===== src/rtl/vga_rx_capture.sv =====
// VGA receive-side crop-window capture.
// Measures the incoming raster, locks to it and forwards windowed pixels.
module vga_rx_capture (
  input  logic        vga_clk,
  input  logic        sys_rst,
  input  logic        hsync,
  input  logic        vsync,
  input  logic        rgb_valid,
  input  logic [15:0] rgb,
  input  logic        cap_en,
  input  logic [9:0]  win_x,
  input  logic [9:0]  win_y,
  input  logic [9:0]  win_w,
  input  logic [9:0]  win_h,
  output logic [15:0] cap_data,
  output logic        cap_valid,
  output logic        cap_sof,
  output logic        cap_eol,
  output logic        cap_eof,
  output logic [11:0] pix_x,
  output logic [11:0] pix_y,
  output logic [11:0] h_active,
  output logic [11:0] v_active,
  output logic        locked,
  output logic        fmt_err
);

  localparam logic [1:0] IDLE    = 2'd0;
  localparam logic [1:0] WAIT_VS = 2'd1;
  localparam logic [1:0] MEASURE = 2'd2;
  localparam logic [1:0] LOCKED  = 2'd3;

  logic [1:0]  state;
  logic        s_hs, s_vs, s_de, p_hs, p_vs, p_de;
  logic [15:0] s_rgb;
  logic [11:0] col, line;
  logic [9:0]  sh_x, sh_y, sh_w, sh_h;
  logic [11:0] meas_h;
  logic        meas_arm, meas_have, meas_bad;

  logic        fs, de_rise, de_fall, hs_rise;
  logic [11:0] col_cur, line_cur;
  logic [11:0] wx, wy, ww, wh, ha, va;
  logic [11:0] x_lo, y_lo, x_hi, y_hi, x_end, y_end;
  logic        full, empty, in_win, lock_now;
  logic        err_len, err_frm, cap_ok, cap;

  function automatic logic [11:0] sat_inc(input logic [11:0] v);
    return (v == 12'hFFF) ? v : v + 12'd1;
  endfunction

  assign fs      = s_vs & ~p_vs;
  assign de_rise = s_de & ~p_de;
  assign de_fall = ~s_de & p_de;
  assign hs_rise = s_hs & ~p_hs;
  assign locked  = (state == LOCKED);

  always_comb begin
    col_cur  = de_rise ? '0 : col;
    line_cur = fs ? '0 : line;
    // the window presented at frame start governs that whole frame
    wx = fs ? {2'b0, win_x} : {2'b0, sh_x};
    wy = fs ? {2'b0, win_y} : {2'b0, sh_y};
    ww = fs ? {2'b0, win_w} : {2'b0, sh_w};
    wh = fs ? {2'b0, win_h} : {2'b0, sh_h};
    lock_now = cap_en && (state == MEASURE) && fs && meas_arm &&
               meas_have && !meas_bad && (line != '0);
    ha = lock_now ? meas_h : h_active;
    va = lock_now ? line : v_active;
    full  = (ww == '0) || (wh == '0);
    x_hi  = wx + ww - 12'd1;
    y_hi  = wy + wh - 12'd1;
    x_lo  = full ? '0 : wx;
    y_lo  = full ? '0 : wy;
    x_end = (full || x_hi >= ha) ? ha - 12'd1 : x_hi;
    y_end = (full || y_hi >= va) ? va - 12'd1 : y_hi;
    empty = !full && (wx >= ha || wy >= va);
    in_win = !empty &&
             col_cur >= x_lo && col_cur <= x_end &&
             line_cur >= y_lo && line_cur <= y_end;
    err_len = (state == LOCKED) && de_fall && (col != h_active);
    err_frm = (state == LOCKED) && fs && (line != v_active);
    cap_ok  = cap_en && (lock_now || (state == LOCKED && !err_frm));
    cap     = cap_ok && s_de && in_win;
  end

  always_ff @(posedge vga_clk) begin
    if (sys_rst) begin
      {s_hs, s_vs, s_de, p_hs, p_vs, p_de} <= '0;
      s_rgb <= '0;
      col   <= '0;
      line  <= '0;
      sh_x  <= '0;
      sh_y  <= '0;
      sh_w  <= '0;
      sh_h  <= '0;
    end else begin
      s_hs  <= hsync;
      s_vs  <= vsync;
      s_de  <= rgb_valid;
      s_rgb <= rgb;
      p_hs  <= s_hs;
      p_vs  <= s_vs;
      p_de  <= s_de;
      if (fs) begin
        sh_x <= win_x;
        sh_y <= win_y;
        sh_w <= win_w;
        sh_h <= win_h;
      end
      if (s_de)         col <= sat_inc(col_cur);
      else if (hs_rise) col <= '0;
      if (fs)           line <= '0;
      else if (de_fall) line <= sat_inc(line);
    end
  end

  always_ff @(posedge vga_clk) begin
    if (sys_rst) begin
      state     <= IDLE;
      meas_h    <= '0;
      meas_arm  <= 1'b0;
      meas_have <= 1'b0;
      meas_bad  <= 1'b0;
      h_active  <= '0;
      v_active  <= '0;
      fmt_err   <= 1'b0;
    end else begin
      fmt_err <= cap_en && (err_len || err_frm);
      if (!cap_en) begin
        state <= IDLE;
      end else begin
        unique case (state)
          IDLE: state <= WAIT_VS;
          WAIT_VS: if (fs) begin
            state     <= MEASURE;
            meas_arm  <= 1'b1;
            meas_have <= 1'b0;
            meas_bad  <= 1'b0;
          end
          MEASURE: if (lock_now) begin
            state    <= LOCKED;
            h_active <= meas_h;
            v_active <= line;
          end else if (fs) begin
            meas_arm  <= 1'b1;
            meas_have <= 1'b0;
            meas_bad  <= 1'b0;
          end else if (de_fall && meas_arm) begin
            if (!meas_have) begin
              meas_h    <= col;
              meas_have <= 1'b1;
            end else if (col != meas_h) begin
              meas_bad <= 1'b1;
            end
          end
          LOCKED: if (err_frm) begin
            state     <= MEASURE;
            meas_arm  <= 1'b1;
            meas_have <= 1'b0;
            meas_bad  <= 1'b0;
          end else if (err_len) begin
            // partial frame is useless for measuring; wait for next vsync
            state    <= MEASURE;
            meas_arm <= 1'b0;
          end
          default: state <= IDLE;
        endcase
      end
    end
  end

  always_ff @(posedge vga_clk) begin
    if (sys_rst) begin
      cap_valid <= 1'b0;
      cap_sof   <= 1'b0;
      cap_eol   <= 1'b0;
      cap_eof   <= 1'b0;
      cap_data  <= '0;
      pix_x     <= '0;
      pix_y     <= '0;
    end else begin
      cap_valid <= cap;
      cap_sof   <= cap && col_cur == x_lo && line_cur == y_lo;
      cap_eol   <= cap && col_cur == x_end;
      cap_eof   <= cap && col_cur == x_end && line_cur == y_end;
      if (cap) begin
        cap_data <= s_rgb;
        pix_x    <= col_cur;
        pix_y    <= line_cur;
      end
    end
  end

endmodule


===== config.mk =====
export PLATFORM = ihp-sg13g2
export DESIGN_NAME = vga_rx_capture
export DESIGN_NICKNAME = d
export VERILOG_FILES = /design/src/rtl/vga_rx_capture.sv
export SDC_FILE = /design/constraint.sdc
export NUM_CORES = 1
export LEC_CHECK = 0
export ABC_AREA = 1
export BUFFER_PORTS_ARGS = -buffer_cell sg13g2_buf_4
export CAP_MARGIN = 15
export CORE_UTILIZATION = 55
export CTS_CLUSTER_SIZE = 8
export DETAILED_ROUTE_END_ITERATION = 8
export GPL_ROUTABILITY_DRIVEN = 0
export PLACE_DENSITY = 0.76
export REMOVE_ABC_BUFFERS = 1
export SLEW_MARGIN = 10
export SYNTH_ARGS = -nofsm -noshare
export SYNTH_HDL_FRONTEND = slang
export SYNTH_SLANG_ARGS = --single-unit

===== constraint.sdc =====
create_clock -name vga_clk -period 3.49 [get_ports vga_clk]
set_clock_uncertainty 0.1 [all_clocks]
set_input_delay 0.5235 -clock vga_clk [delete_from_list [all_inputs] [get_ports vga_clk]]
set_output_delay 0.5235 -clock vga_clk [all_outputs]
set_load 0.005 [all_outputs]

# After elaboration in Yosys (flattened, before gate mapping)

Index checks and enable logic that the tools add are counted.

Bits in registers: 172
Bits of input ports: 62
Output and inout port bits: 70
Word-level logic and storage cells: 164

$add $sub $neg: 8
$lt $le $gt $ge: 8
Eq/ne operators: 20
Multiplexer cells: 37
Bitwise operators: 13
Reduce and logical (&&, ||, !) cells: 50

Operators with widths:

| cell                    | number |
|---|---|
| $mux W12                | 9 |
| $mux W10                | 6 |
| $ne A12 B12 Y1          | 3 |
| $logic_and A1 B1 Y1     | 25 |
| $add A12 B1 Y12 const B | 2 |
| $eq A12 B10 Y1          | 2 |
| $eq A12 B12 Y1          | 2 |
| $eq A12 B12 Y1 const B  | 2 |
| $ge A10 B12 Y1          | 2 |
| $ge A12 B10 Y1          | 2 |
| $ge A12 B12 Y1          | 2 |
| $le A12 B12 Y1          | 2 |
| $logic_not A12 Y1       | 2 |
| $sub A11 B1 Y12 const B | 2 |
| $sub A12 B1 Y12 const B | 2 |
| $add A10 B10 Y11        | 2 |
| $mux W1                 | 14 |
| $reduce_and A6 Y1       | 2 |
| $reduce_bool A12 Y1     | 1 |
| $not A1 Y1              | 9 |
| $pmux W1 S3             | 3 |
| $mux W2                 | 4 |
| $pmux W2 S4             | 1 |
| $reduce_and A8 Y1       | 1 |
| 17 further kinds        | 34 |

# Logic depth before layout (Yosys ltp)

Gate-level depths: netlist (run 1).

Depth after elaboration: 19
Depth in mapped cells: 44
Depth with buffers taken out: 39

# Worst setup path after synthesis (run 1)

OpenSTA, ideal clock, no wires.

Path kind: input -> register
Start: in cap_en
End: reg pix_x[7]
Library setup time: 118 ps
Data arrival time: 2980 ps
Required time: 3272 ps
Setup slack: 292 ps
Cell stages on the path: 29
Buffers on the path: 8
Cell sequence: nand3_1 > nor3_2 > nand2_1 > buf_4 > buf_4 > buf_4 > buf_4 > buf_8 > a21oi_1 > and2_1 > nor2_1 > o21ai_1 > nand2_2 > nand2_2 > buf_8 > nand2_1 > nand2_1 > nand2_2 > nor2_2 > nand2_1 > nor2_2 > nand2_2 > a21oi_2 > buf_8 > nand2_2 > buf_8 > nand2_2 > nand2_2 > nor2b_2

Cells in the longest elaborated chain, start to end: 16
Elaborated cells on any way between the ends: 31
Classes of those cells: add/sub (2); order compare (6); mux (4); reduce/logical (19)

Ends and longest elaborated chain:

| element                                                 | line | source |
|---|---|---|
| from (decl)                                             | 10   | `input logic cap_en,` |
| branches (longest 15 deep; another with $ge A12 B12 Y1) | -    |  |
| $logic_and A1 B1 Y1 *                                   | 84   | `cap = cap_ok && s_de && in_win;` |
| to (signal assigned)                                    | 189  | `pix_x <= col_cur;` |
| to (decl)                                               | 20   | `output logic [11:0] pix_x,` |

Every way passes the cells marked *.
A chain may end at the register's enable or synchronous reset.

# Final worst setup path (run 1)

Start: reg p_vs
End: reg cap_data[9]

Cells in the longest elaborated chain, start to end: 17
Elaborated cells on any way between the ends: 53
Classes of those cells: add/sub (6); order compare (8); mux (11); bitwise (2); reduce/logical (26)

Ends and longest elaborated chain:

| element                                                  | line | source |
|---|---|---|
| from (decl)                                              | 34   | `logic s_hs, s_vs, s_de, p_hs, p_vs, p_de;` |
| from (signal assigned)                                   | 103  | `p_vs <= s_vs;` |
| $not A1 Y1 *                                             | 52   | `assign fs = s_vs & ~p_vs;` |
| $and A1 B1 Y1 *                                          | 52   |  |
| branches (longest 14 deep; another with $sub A11 B1 Y12) | -    |  |
| $logic_and A1 B1 Y1 *                                    | 84   |  |
| to (signal assigned)                                     | 188  | `cap_data <= s_rgb;` |
| to (decl)                                                | 15   | `output logic [15:0] cap_data,` |

Marks and branches as above.

==> results of run 1 <==
[state kept, by name (all words and copies together) (netlist names), 2 cells and up]
register / flops
sh_y: 10
col: 12
s_rgb: 16
state: 2
pix_y: 12
sh_h: 10
h_active: 12
cap_data: 16
line: 12
sh_w: 10
v_active: 12
pix_x: 12
sh_x: 10
meas_h: 12
[layout by cell type, fill, tap and decap left out, types with 6 or more instances in the layout]
cell | synthesis | final
nor2_1 | 251 | 231
nand2b_1 | 77 | 77
nand2_1 | 307 | 263
nand4_1 | 8 | 8
nor2b_2 | 16 | 20
nand3b_1 | 6 | 6
buf_4 | 9 | 138
a21oi_2 | 10 | 16
tiehi | 1 | 172
xor2_1 | 41 | 41
a21oi_1 | 73 | 67
xnor2_1 | 45 | 45
o21ai_1 | 94 | 94
buf_1 | 36 | 274
inv_1 | 201 | 211
buf_2 | 11 | 22
nand3_1 | 129 | 129
a21o_1 | 9 | 9
nor3_2 | 7 | 8
inv_2 | 6 | 8
nor4_1 | 16 | 15
and2_1 | 8 | 7
a221oi_1 | 9 | 9
nand2_2 | 62 | 106
a22oi_1 | 14 | 14
buf_16 | 4 | 20
nor2_2 | 46 | 66
nor2b_1 | 40 | 36
buf_8 | 15 | 57
dfrbpq_1 | 172 | 170
nor3_1 | 29 | 28
[where the power goes]
group	internal [W]	total, W	switching [W]
registers	0.00272	0.00273	0.0000106
logic	0.000374	0.000895	0.000522
clock network	0.00137	0.00206	0.000690
[worst max-delay path by stage]
stage | from | end | slack, ps | cells after the start
after floorplan | s_vs | pix_x[0] | -1550 | 30
after global placement | win_x[5] | pix_x[5] | -120 | 31
after detailed placement | win_x[5] | pix_x[5] | -180 | 33
after CTS | s_vs | cap_data[4] | 0.6 | 41
after global routing | p_vs | pix_x[9] | -280 | 38
final | p_vs | cap_data[9] | -40 | 37
[worst reg2reg max path, delay by kind of cell (launching register included)]
kind	cells	stage delay [ps]
buffers and inverters	8	680
and+or+nand+nor	24	1770
xor gates and xnor gates	1	140
DFF	1	200
AOI/OAI and AO/OA	4	520
[per-layer routing]
metal / vias up / track usage / part of all wire
Metal5: - / 0 / 0.0017
Metal4: 17 / 0.00705 / 0.071
Metal3: 616 / 0.175 / 0.39
Metal2: 5750 / 0.325 / 0.54
Metal1: 6759 / - / -
[cells by family after synthesis]
logic type	Yosys count	share of synthesized area
and+or+nand+nor	1008	0.380
buffers and inverters	284	0.0976
other	1	0.000323
xor gates and xnor gates	86	0.0556
AOI/OAI and AO/OA	209	0.0916
DFF	172	0.375
[layout make-up]
class                      count  area, sq um  area share
multi-input combinational   1303        12100       0.411
clock inverter                12         65.3     0.00221
inverter                     209         1190      0.0402
sequential                   172         8430       0.286
clock buffer                  49         1500      0.0510
tie                          172         1250      0.0423
timing repair buffer         462         4940       0.167
[metrics by stage]
stage | TNS, ps | utilization
5_1_grt | -10600 | 0.731
3_5_place_dp | -5660 | 0.654
4_1_cts | 0 | 0.706
2_1_floorplan | -64980 | -
6_report | -518 | 0.731
3_3_place_gp | -2660 | 0.654
[timing repair]
action / CTS / global route
gates resized for setup: 24 / 115
cloned: 0 / 0
pin swaps: 22 / 81
setup buffers: 62 / 57
setup endpoints to repair: 44 / 44
==> qor.txt, run 1 <==
FINISH
-------------------------------------------------------------------------
Number of antenna cells inserted                                        0
Syn-to-layout area delta                                            31.4%
Ratio of cells with drive above 1 in the final layout               0.197
Post-route design area                                       0.0295 sq mm
Fill count                                                           1954
Final net count                                                      2431
Non-filler cells, final                                              2379

CLOCK NETWORK
-------------------------------------------------------------------------
Cts-stage hold buffer count                                             0
Buffer type at the clock tree root                                  buf_8
Number of clock buffers inserted by TritonCTS                          49
CTS H-Tree Depth                                                        5
Bufs on Longest Clock Path                                              3
Clock-pin slew on the worst setup and hold paths                    30 ps
Skew-Pair Late Insertion Delay                                     380 ps
TritonCTS clock tree                                                built
Number of clock sinks                                                 172

STA
-------------------------------------------------------------------------
Max-fanout violation count                                              1
Least-Margin Pin Slew                                              741 ps
Max-Slew Margin vs Limit                                            0.704
Worst Slack Setup Final                                          -45.0 ps
Worst Hold Margin                                                  181 ps
Final period util                                                    1.01
Final Max Slew Viols                                                    0
Final worst path period need                                      3530 ps
Fmax                                                              283 MHz
Endpoints failing hold                                                  0
Final setup vio count                                                  35
Setup repair after global routing missed its margin                   yes

ROUTE
-------------------------------------------------------------------------
DRC violation count after routing                                       0
Detailed-route wire length per cell                          22.4 microns
Total Metal3 wirelength after detailed routing               20700 microns
Length of routed wiring on Metal2                            28700 microns
DRT iter0 DRCs                                                       1132
DR vias/cell                                                         5.52
Number of vias after detailed routing                               13100
Total routed wirelength                                      53200 microns
Length of the first detailed-routing pass in iterations                 5
Routed Metal4 length                                         3780 microns
Number of antenna-violating nets in the routed design                   0

PLACEMENT
-------------------------------------------------------------------------
Cell count after placement                                           2203
Placement-stage cell area                                    0.0264 sq mm
Post-placement worst setup slack                                  -176 ps
Port Buf Inserts                                                      131
Detailed placement HPWL                                      41100 microns

GLOBAL ROUTING
-------------------------------------------------------------------------
Global-route wire length before repair                       81700 microns
GRT Util Overall                                                    0.123
Number of global-route vias before repair                           12600
Initial antenna violation count                                         0
Largest net degree at the start of global routing                      17
Total congestion overflow                                               0

WORST SETUP PATH
-------------------------------------------------------------------------
Reg2Reg Launch Point                                                 p_vs
Largest stage delay on the critical path                           200 ps
Reg2Reg Setup Slack                                                -40 ps
Data required time of the critical path                           3650 ps
Delay-heaviest family, CP                                    simple AND/OR/NAND/NOR gates
Crit start category                                              register
Depth of the worst register-to-register path                           37
Crit Path Max Fanout                                                    8
Most repeated library cell on the critical path                   nand2_2
Kind of end point of the critical path                           register
Capturing point of the worst reg2reg path                     cap_data[9]
Combined buffer and inverter count along the critical path              8
WP data arrival                                                   3690 ps
Crit path max-delay cell type                                    dfrbpq_2
Setup CP Type                                                register to register

FLOORPLAN
-------------------------------------------------------------------------
Height of the die                                             237 microns
Die Outline Area                                             0.0562 sq mm
Tap cells                                                               0
CORE AREA                                                    0.0404 sq mm
Die Wd                                                        237 microns
Number of top-level pins                                              132
Floorplan row count                                                    53
Initial core utilization                                            0.556

RUN STATUS
-------------------------------------------------------------------------
Violated checks                                              max-fanout violations, negative setup slack
Result of the run                                            finished, violations left

SYNTH
-------------------------------------------------------------------------
Dominant register cell in the synthesized netlist                dfrbpq_1
Cell types with the largest area share after synthesis       dfrbpq_1 38%, nand2_1 9.9%, nor2_1 8.1%
Yosys top cell area share                                           0.375
Post-synth top cells                                         307 x nand2_1, 251 x nor2_1, 201 x inv_1, 172 x dfrbpq_1, 129 x nand3_1
Register area share after synthesis                                 0.375
Synth Warn #                                                            1
Cells after Synth                                                    1760
Largest area contributor in the netlist                          dfrbpq_1
Most frequent cell after synthesis                                nand2_1
Average instance area after synthesis                          12.8 sq um
Post-synthesis cell area                                     0.0225 sq mm
Flip-flop and latch count after synthesis                             172
Count of cell types in the netlist                                     38

MIN PATH
-------------------------------------------------------------------------
Worst hold start                                                     s_hs
Worst Hold Class                                             register to register
Endpoint, Worst Hold                                                 p_hs
Number of cells on the worst hold path                                  1

POWER AND IR DROP
-------------------------------------------------------------------------
Areal power density over the cells                            193 mW/mm^2
Pleak                                                              879 nW
Max VDD drop                                                     14500 uV
Total power of the final layout                                 0.00569 W

FLOW RUN
-------------------------------------------------------------------------
Number of maximum-capacitance constraint violations                     0

(Power assumes the default switching activity.)
==> inputs of run 2 (changes only) <==
--- a/config.mk
+++ b/config.mk
@@ -9,6 +9,7 @@
 export BUFFER_PORTS_ARGS = -buffer_cell sg13g2_buf_4
 export CAP_MARGIN = 15
 export CORE_UTILIZATION = 55
+export CTS_BUF_LIST = sg13g2_buf_4 sg13g2_buf_8
 export CTS_CLUSTER_SIZE = 8
 export DETAILED_ROUTE_END_ITERATION = 8
 export GPL_ROUTABILITY_DRIVEN = 0
@@ -18,3 +19,4 @@
 export SYNTH_ARGS = -nofsm -noshare
 export SYNTH_HDL_FRONTEND = slang
 export SYNTH_SLANG_ARGS = --single-unit
+export TNS_END_PERCENT = 5
==> qor.txt, run 2 (synthesis results as in run 1) <==
WORST SETUP PATH
-------------------------------------------------------------------------------------
Reg2Reg Setup Slack                                                            -50 ps   about the same
Data required time of the critical path                                       3580 ps   -70 ps
Capturing point of the worst reg2reg path                                 cap_data[9]
Setup CP Type                                                            register to register
Kind of end point of the critical path                                       register
Crit path max-delay cell type                                                dfrbpq_2
Crit Path Max Fanout                                                                8   unchanged
Crit start category                                                          register
Most repeated library cell on the critical path                               nand2_2
Largest stage delay on the critical path                                       200 ps   about the same
Depth of the worst register-to-register path                                       38   +2.7%
WP data arrival                                                               3620 ps   -70 ps
Reg2Reg Launch Point                                                             p_vs

STA
-------------------------------------------------------------------------------------
Max-Slew Margin vs Limit                                                        0.723   +0.0186
Final setup vio count                                                              39   +11%
Final worst path period need                                                  3540 ps   +1.49 ps
Setup repair after global routing missed its margin                               yes
Max-fanout violation count                                                          1   unchanged
Fmax                                                                          283 MHz   about the same
Worst Slack Setup Final                                                      -46.5 ps   -1.49 ps
Final period util                                                                1.01   about the same
Endpoints failing hold                                                              0   unchanged
Least-Margin Pin Slew                                                          695 ps   -46.6 ps
Final Max Slew Viols                                                                0   unchanged
Worst Hold Margin                                                              180 ps   -0.747 ps
Final sum of negative setup slack                                             -835 ps   -316 ps

FLOORPLAN
-------------------------------------------------------------------------------------
Die Wd                                                                    237 microns   unchanged
Tap cells                                                                           0   unchanged
CORE AREA                                                                0.0404 sq mm   unchanged
Height of the die                                                         237 microns   unchanged
Number of top-level pins                                                          132   unchanged
Floorplan row count                                                                53   unchanged
Die Outline Area                                                         0.0562 sq mm   unchanged
Initial core utilization                                                        0.556   unchanged

FINISH
-------------------------------------------------------------------------------------
Number of antenna cells inserted                                                    0   unchanged
Most frequent standard cell in the layout excluding fill and tap cells        nand2_1
Syn-to-layout area delta                                                        29.0%
Final net count                                                                  2421   -0.41%
Ratio of cells with drive above 1 in the final layout                           0.190   -0.00761
Commonest non-fill, non-tap cells in the layout                          272 x nand2_1, 269 x buf_1, 236 x nor2_1
Largest registers                                                        cap_data x16, s_rgb x16
Fill count                                                                       2023   +3.5%

MIN PATH
-------------------------------------------------------------------------------------
Number of cells on the worst hold path                                              1   unchanged
Endpoint, Worst Hold                                                             p_hs
Worst Hold Class                                                         register to register
Worst hold start                                                                 s_hs

CLOCK NETWORK
-------------------------------------------------------------------------------------
Buffer type at the clock tree root                                              buf_8
Number of clock buffers inserted by TritonCTS                                      49   unchanged
Bufs on Longest Clock Path                                                          3   unchanged
Number of clock sinks                                                             172   unchanged
Skew-Pair Late Insertion Delay                                                 310 ps   -70 ps
Clock-pin slew on the worst setup and hold paths                                30 ps   about the same
TritonCTS clock tree                                                            built
CTS H-Tree Depth                                                                    5   unchanged

POWER AND IR DROP
-------------------------------------------------------------------------------------
Pleak                                                                          890 nW   +1.3%
Combinational cell fraction of total power                                      0.166   +0.009
Net switching fraction of the power                                             0.218   +0.00334
Proportion of power drawn by flip-flops and latches                             0.517   +0.037
Total power of the final layout                                             0.00528 W   -7.2%
Max VDD drop                                                                  8150 uV   -44%
Switching component of the power                                            0.00115 W   -5.7%
Internal portion of total power                                             0.00413 W   -7.6%
Clk network pwr share                                                           0.316   -0.046
Areal power density over the cells                                        182 mW/mm^2   -5.5%

ROUTE
-------------------------------------------------------------------------------------
Length of the first detailed-routing pass in iterations                             5   unchanged
Detailed-route wire length per cell                                      22.2 microns   -0.72%
DRT iter0 DRCs                                                                   1002   -11%
DR vias/cell                                                                     5.51   -0.33%
Total routed wirelength                                                  52600 microns   -1.1%
Number of vias after detailed routing                                           13000   -0.75%
Number of antenna-violating nets in the routed design                               0   unchanged
DRC violation count after routing                                                   0   unchanged

GLOBAL ROUTING
-------------------------------------------------------------------------------------
Total congestion overflow                                                           0   unchanged
Initial antenna violation count                                                     0   unchanged
GRT Util Overall                                                                0.122   -0.000912
Number of global-route vias before repair                                       12500   -0.41%
Largest net degree at the start of global routing                                  17   unchanged
Global-route wire length before repair                                   81100 microns   -0.71%

FLOW RUN
-------------------------------------------------------------------------------------
Number of maximum-capacitance constraint violations                                 0   unchanged

RUN STATUS
-------------------------------------------------------------------------------------
Result of the run                                                        finished, violations left
Violated checks                                                          max-fanout violations, negative setup slack

PLACEMENT
-------------------------------------------------------------------------------------
Port Buf Inserts                                                                  131   unchanged
Detailed placement HPWL                                                  41100 microns   unchanged

## run 2: power groups by stage
stage	Sequential [W]	Combinational, W	Clock, W
2_1_floorplan	0.00275	0.000484	0
3_3_place_gp	0.00275	0.000705	0
3_5_place_dp	0.00275	0.000714	0
4_1_cts	0.00273	0.000795	0.00168
5_1_grt	0.00273	0.000979	0.00177
6_report	0.00273	0.000879	0.00167
## run 2: how the worst max path moves through the flow
stage	startpoint	end	slack [ps]	cells after the start
after floorplan	s_vs	pix_x[0]	-1550	30
after global routing	p_vs	pix_y[7]	-300	37
after CTS	p_vs	cap_data[4]	-10	39
final	p_vs	cap_data[9]	-50	38
after detailed placement	win_x[5]	pix_x[5]	-180	33
after global placement	win_x[5]	pix_x[5]	-120	31
## run 2: what timing repair did
action                     CTS  global route
setup buffers               61            48
cloned                       0             0
resized for setup           25            87
hold buffers                 0             0
pin swaps                   22            67
setup endpoints to repair   44            44
hold endpoints to repair     0             0
## run 2: final cells by class
| type | count | area [sq um] | share of cell area |
|---|---|---|---|
| multi-input combinational | 1303 | 12100 | 0.417 |
| sequential | 172 | 8430 | 0.291 |
| timing repair buffer | 452 | 4800 | 0.166 |
| tie | 172 | 1250 | 0.0431 |
| inverter | 209 | 1180 | 0.0409 |
| clock buffer | 49 | 1160 | 0.0399 |
| clock inverter | 12 | 65.3 | 0.00225 |
## run 2: routing by layer
metal   wire length [microns]  GRT usage  up-vias
Metal5                    122          0        -
Metal4                   3680    0.00573       17
Metal1                      -          -     6732
Metal3                  20600      0.175      584
Metal2                  28200      0.323     5711
## run 2: critical path: cells and delay by family, from the launching register on
family / cells / cell delay, ps
AOI/OAI and AO/OA: 4 / 480
xor gates and xnor gates: 1 / 140
buffers and inverters: 9 / 770
DFF: 1 / 200
and+or+nand+nor: 24 / 1730
## run 2: stage by stage
stage	cells	setup WS [ps]	util	instance area, sq um
finish	2369	-46.5	0.717	29000
floorplan	1856	-1550	-	22700
global placement	2203	-122	0.654	26400
CTS	2325	-13.2	0.698	28200
global route	2369	-304	0.717	29000
detailed placement	2203	-176	0.654	26400
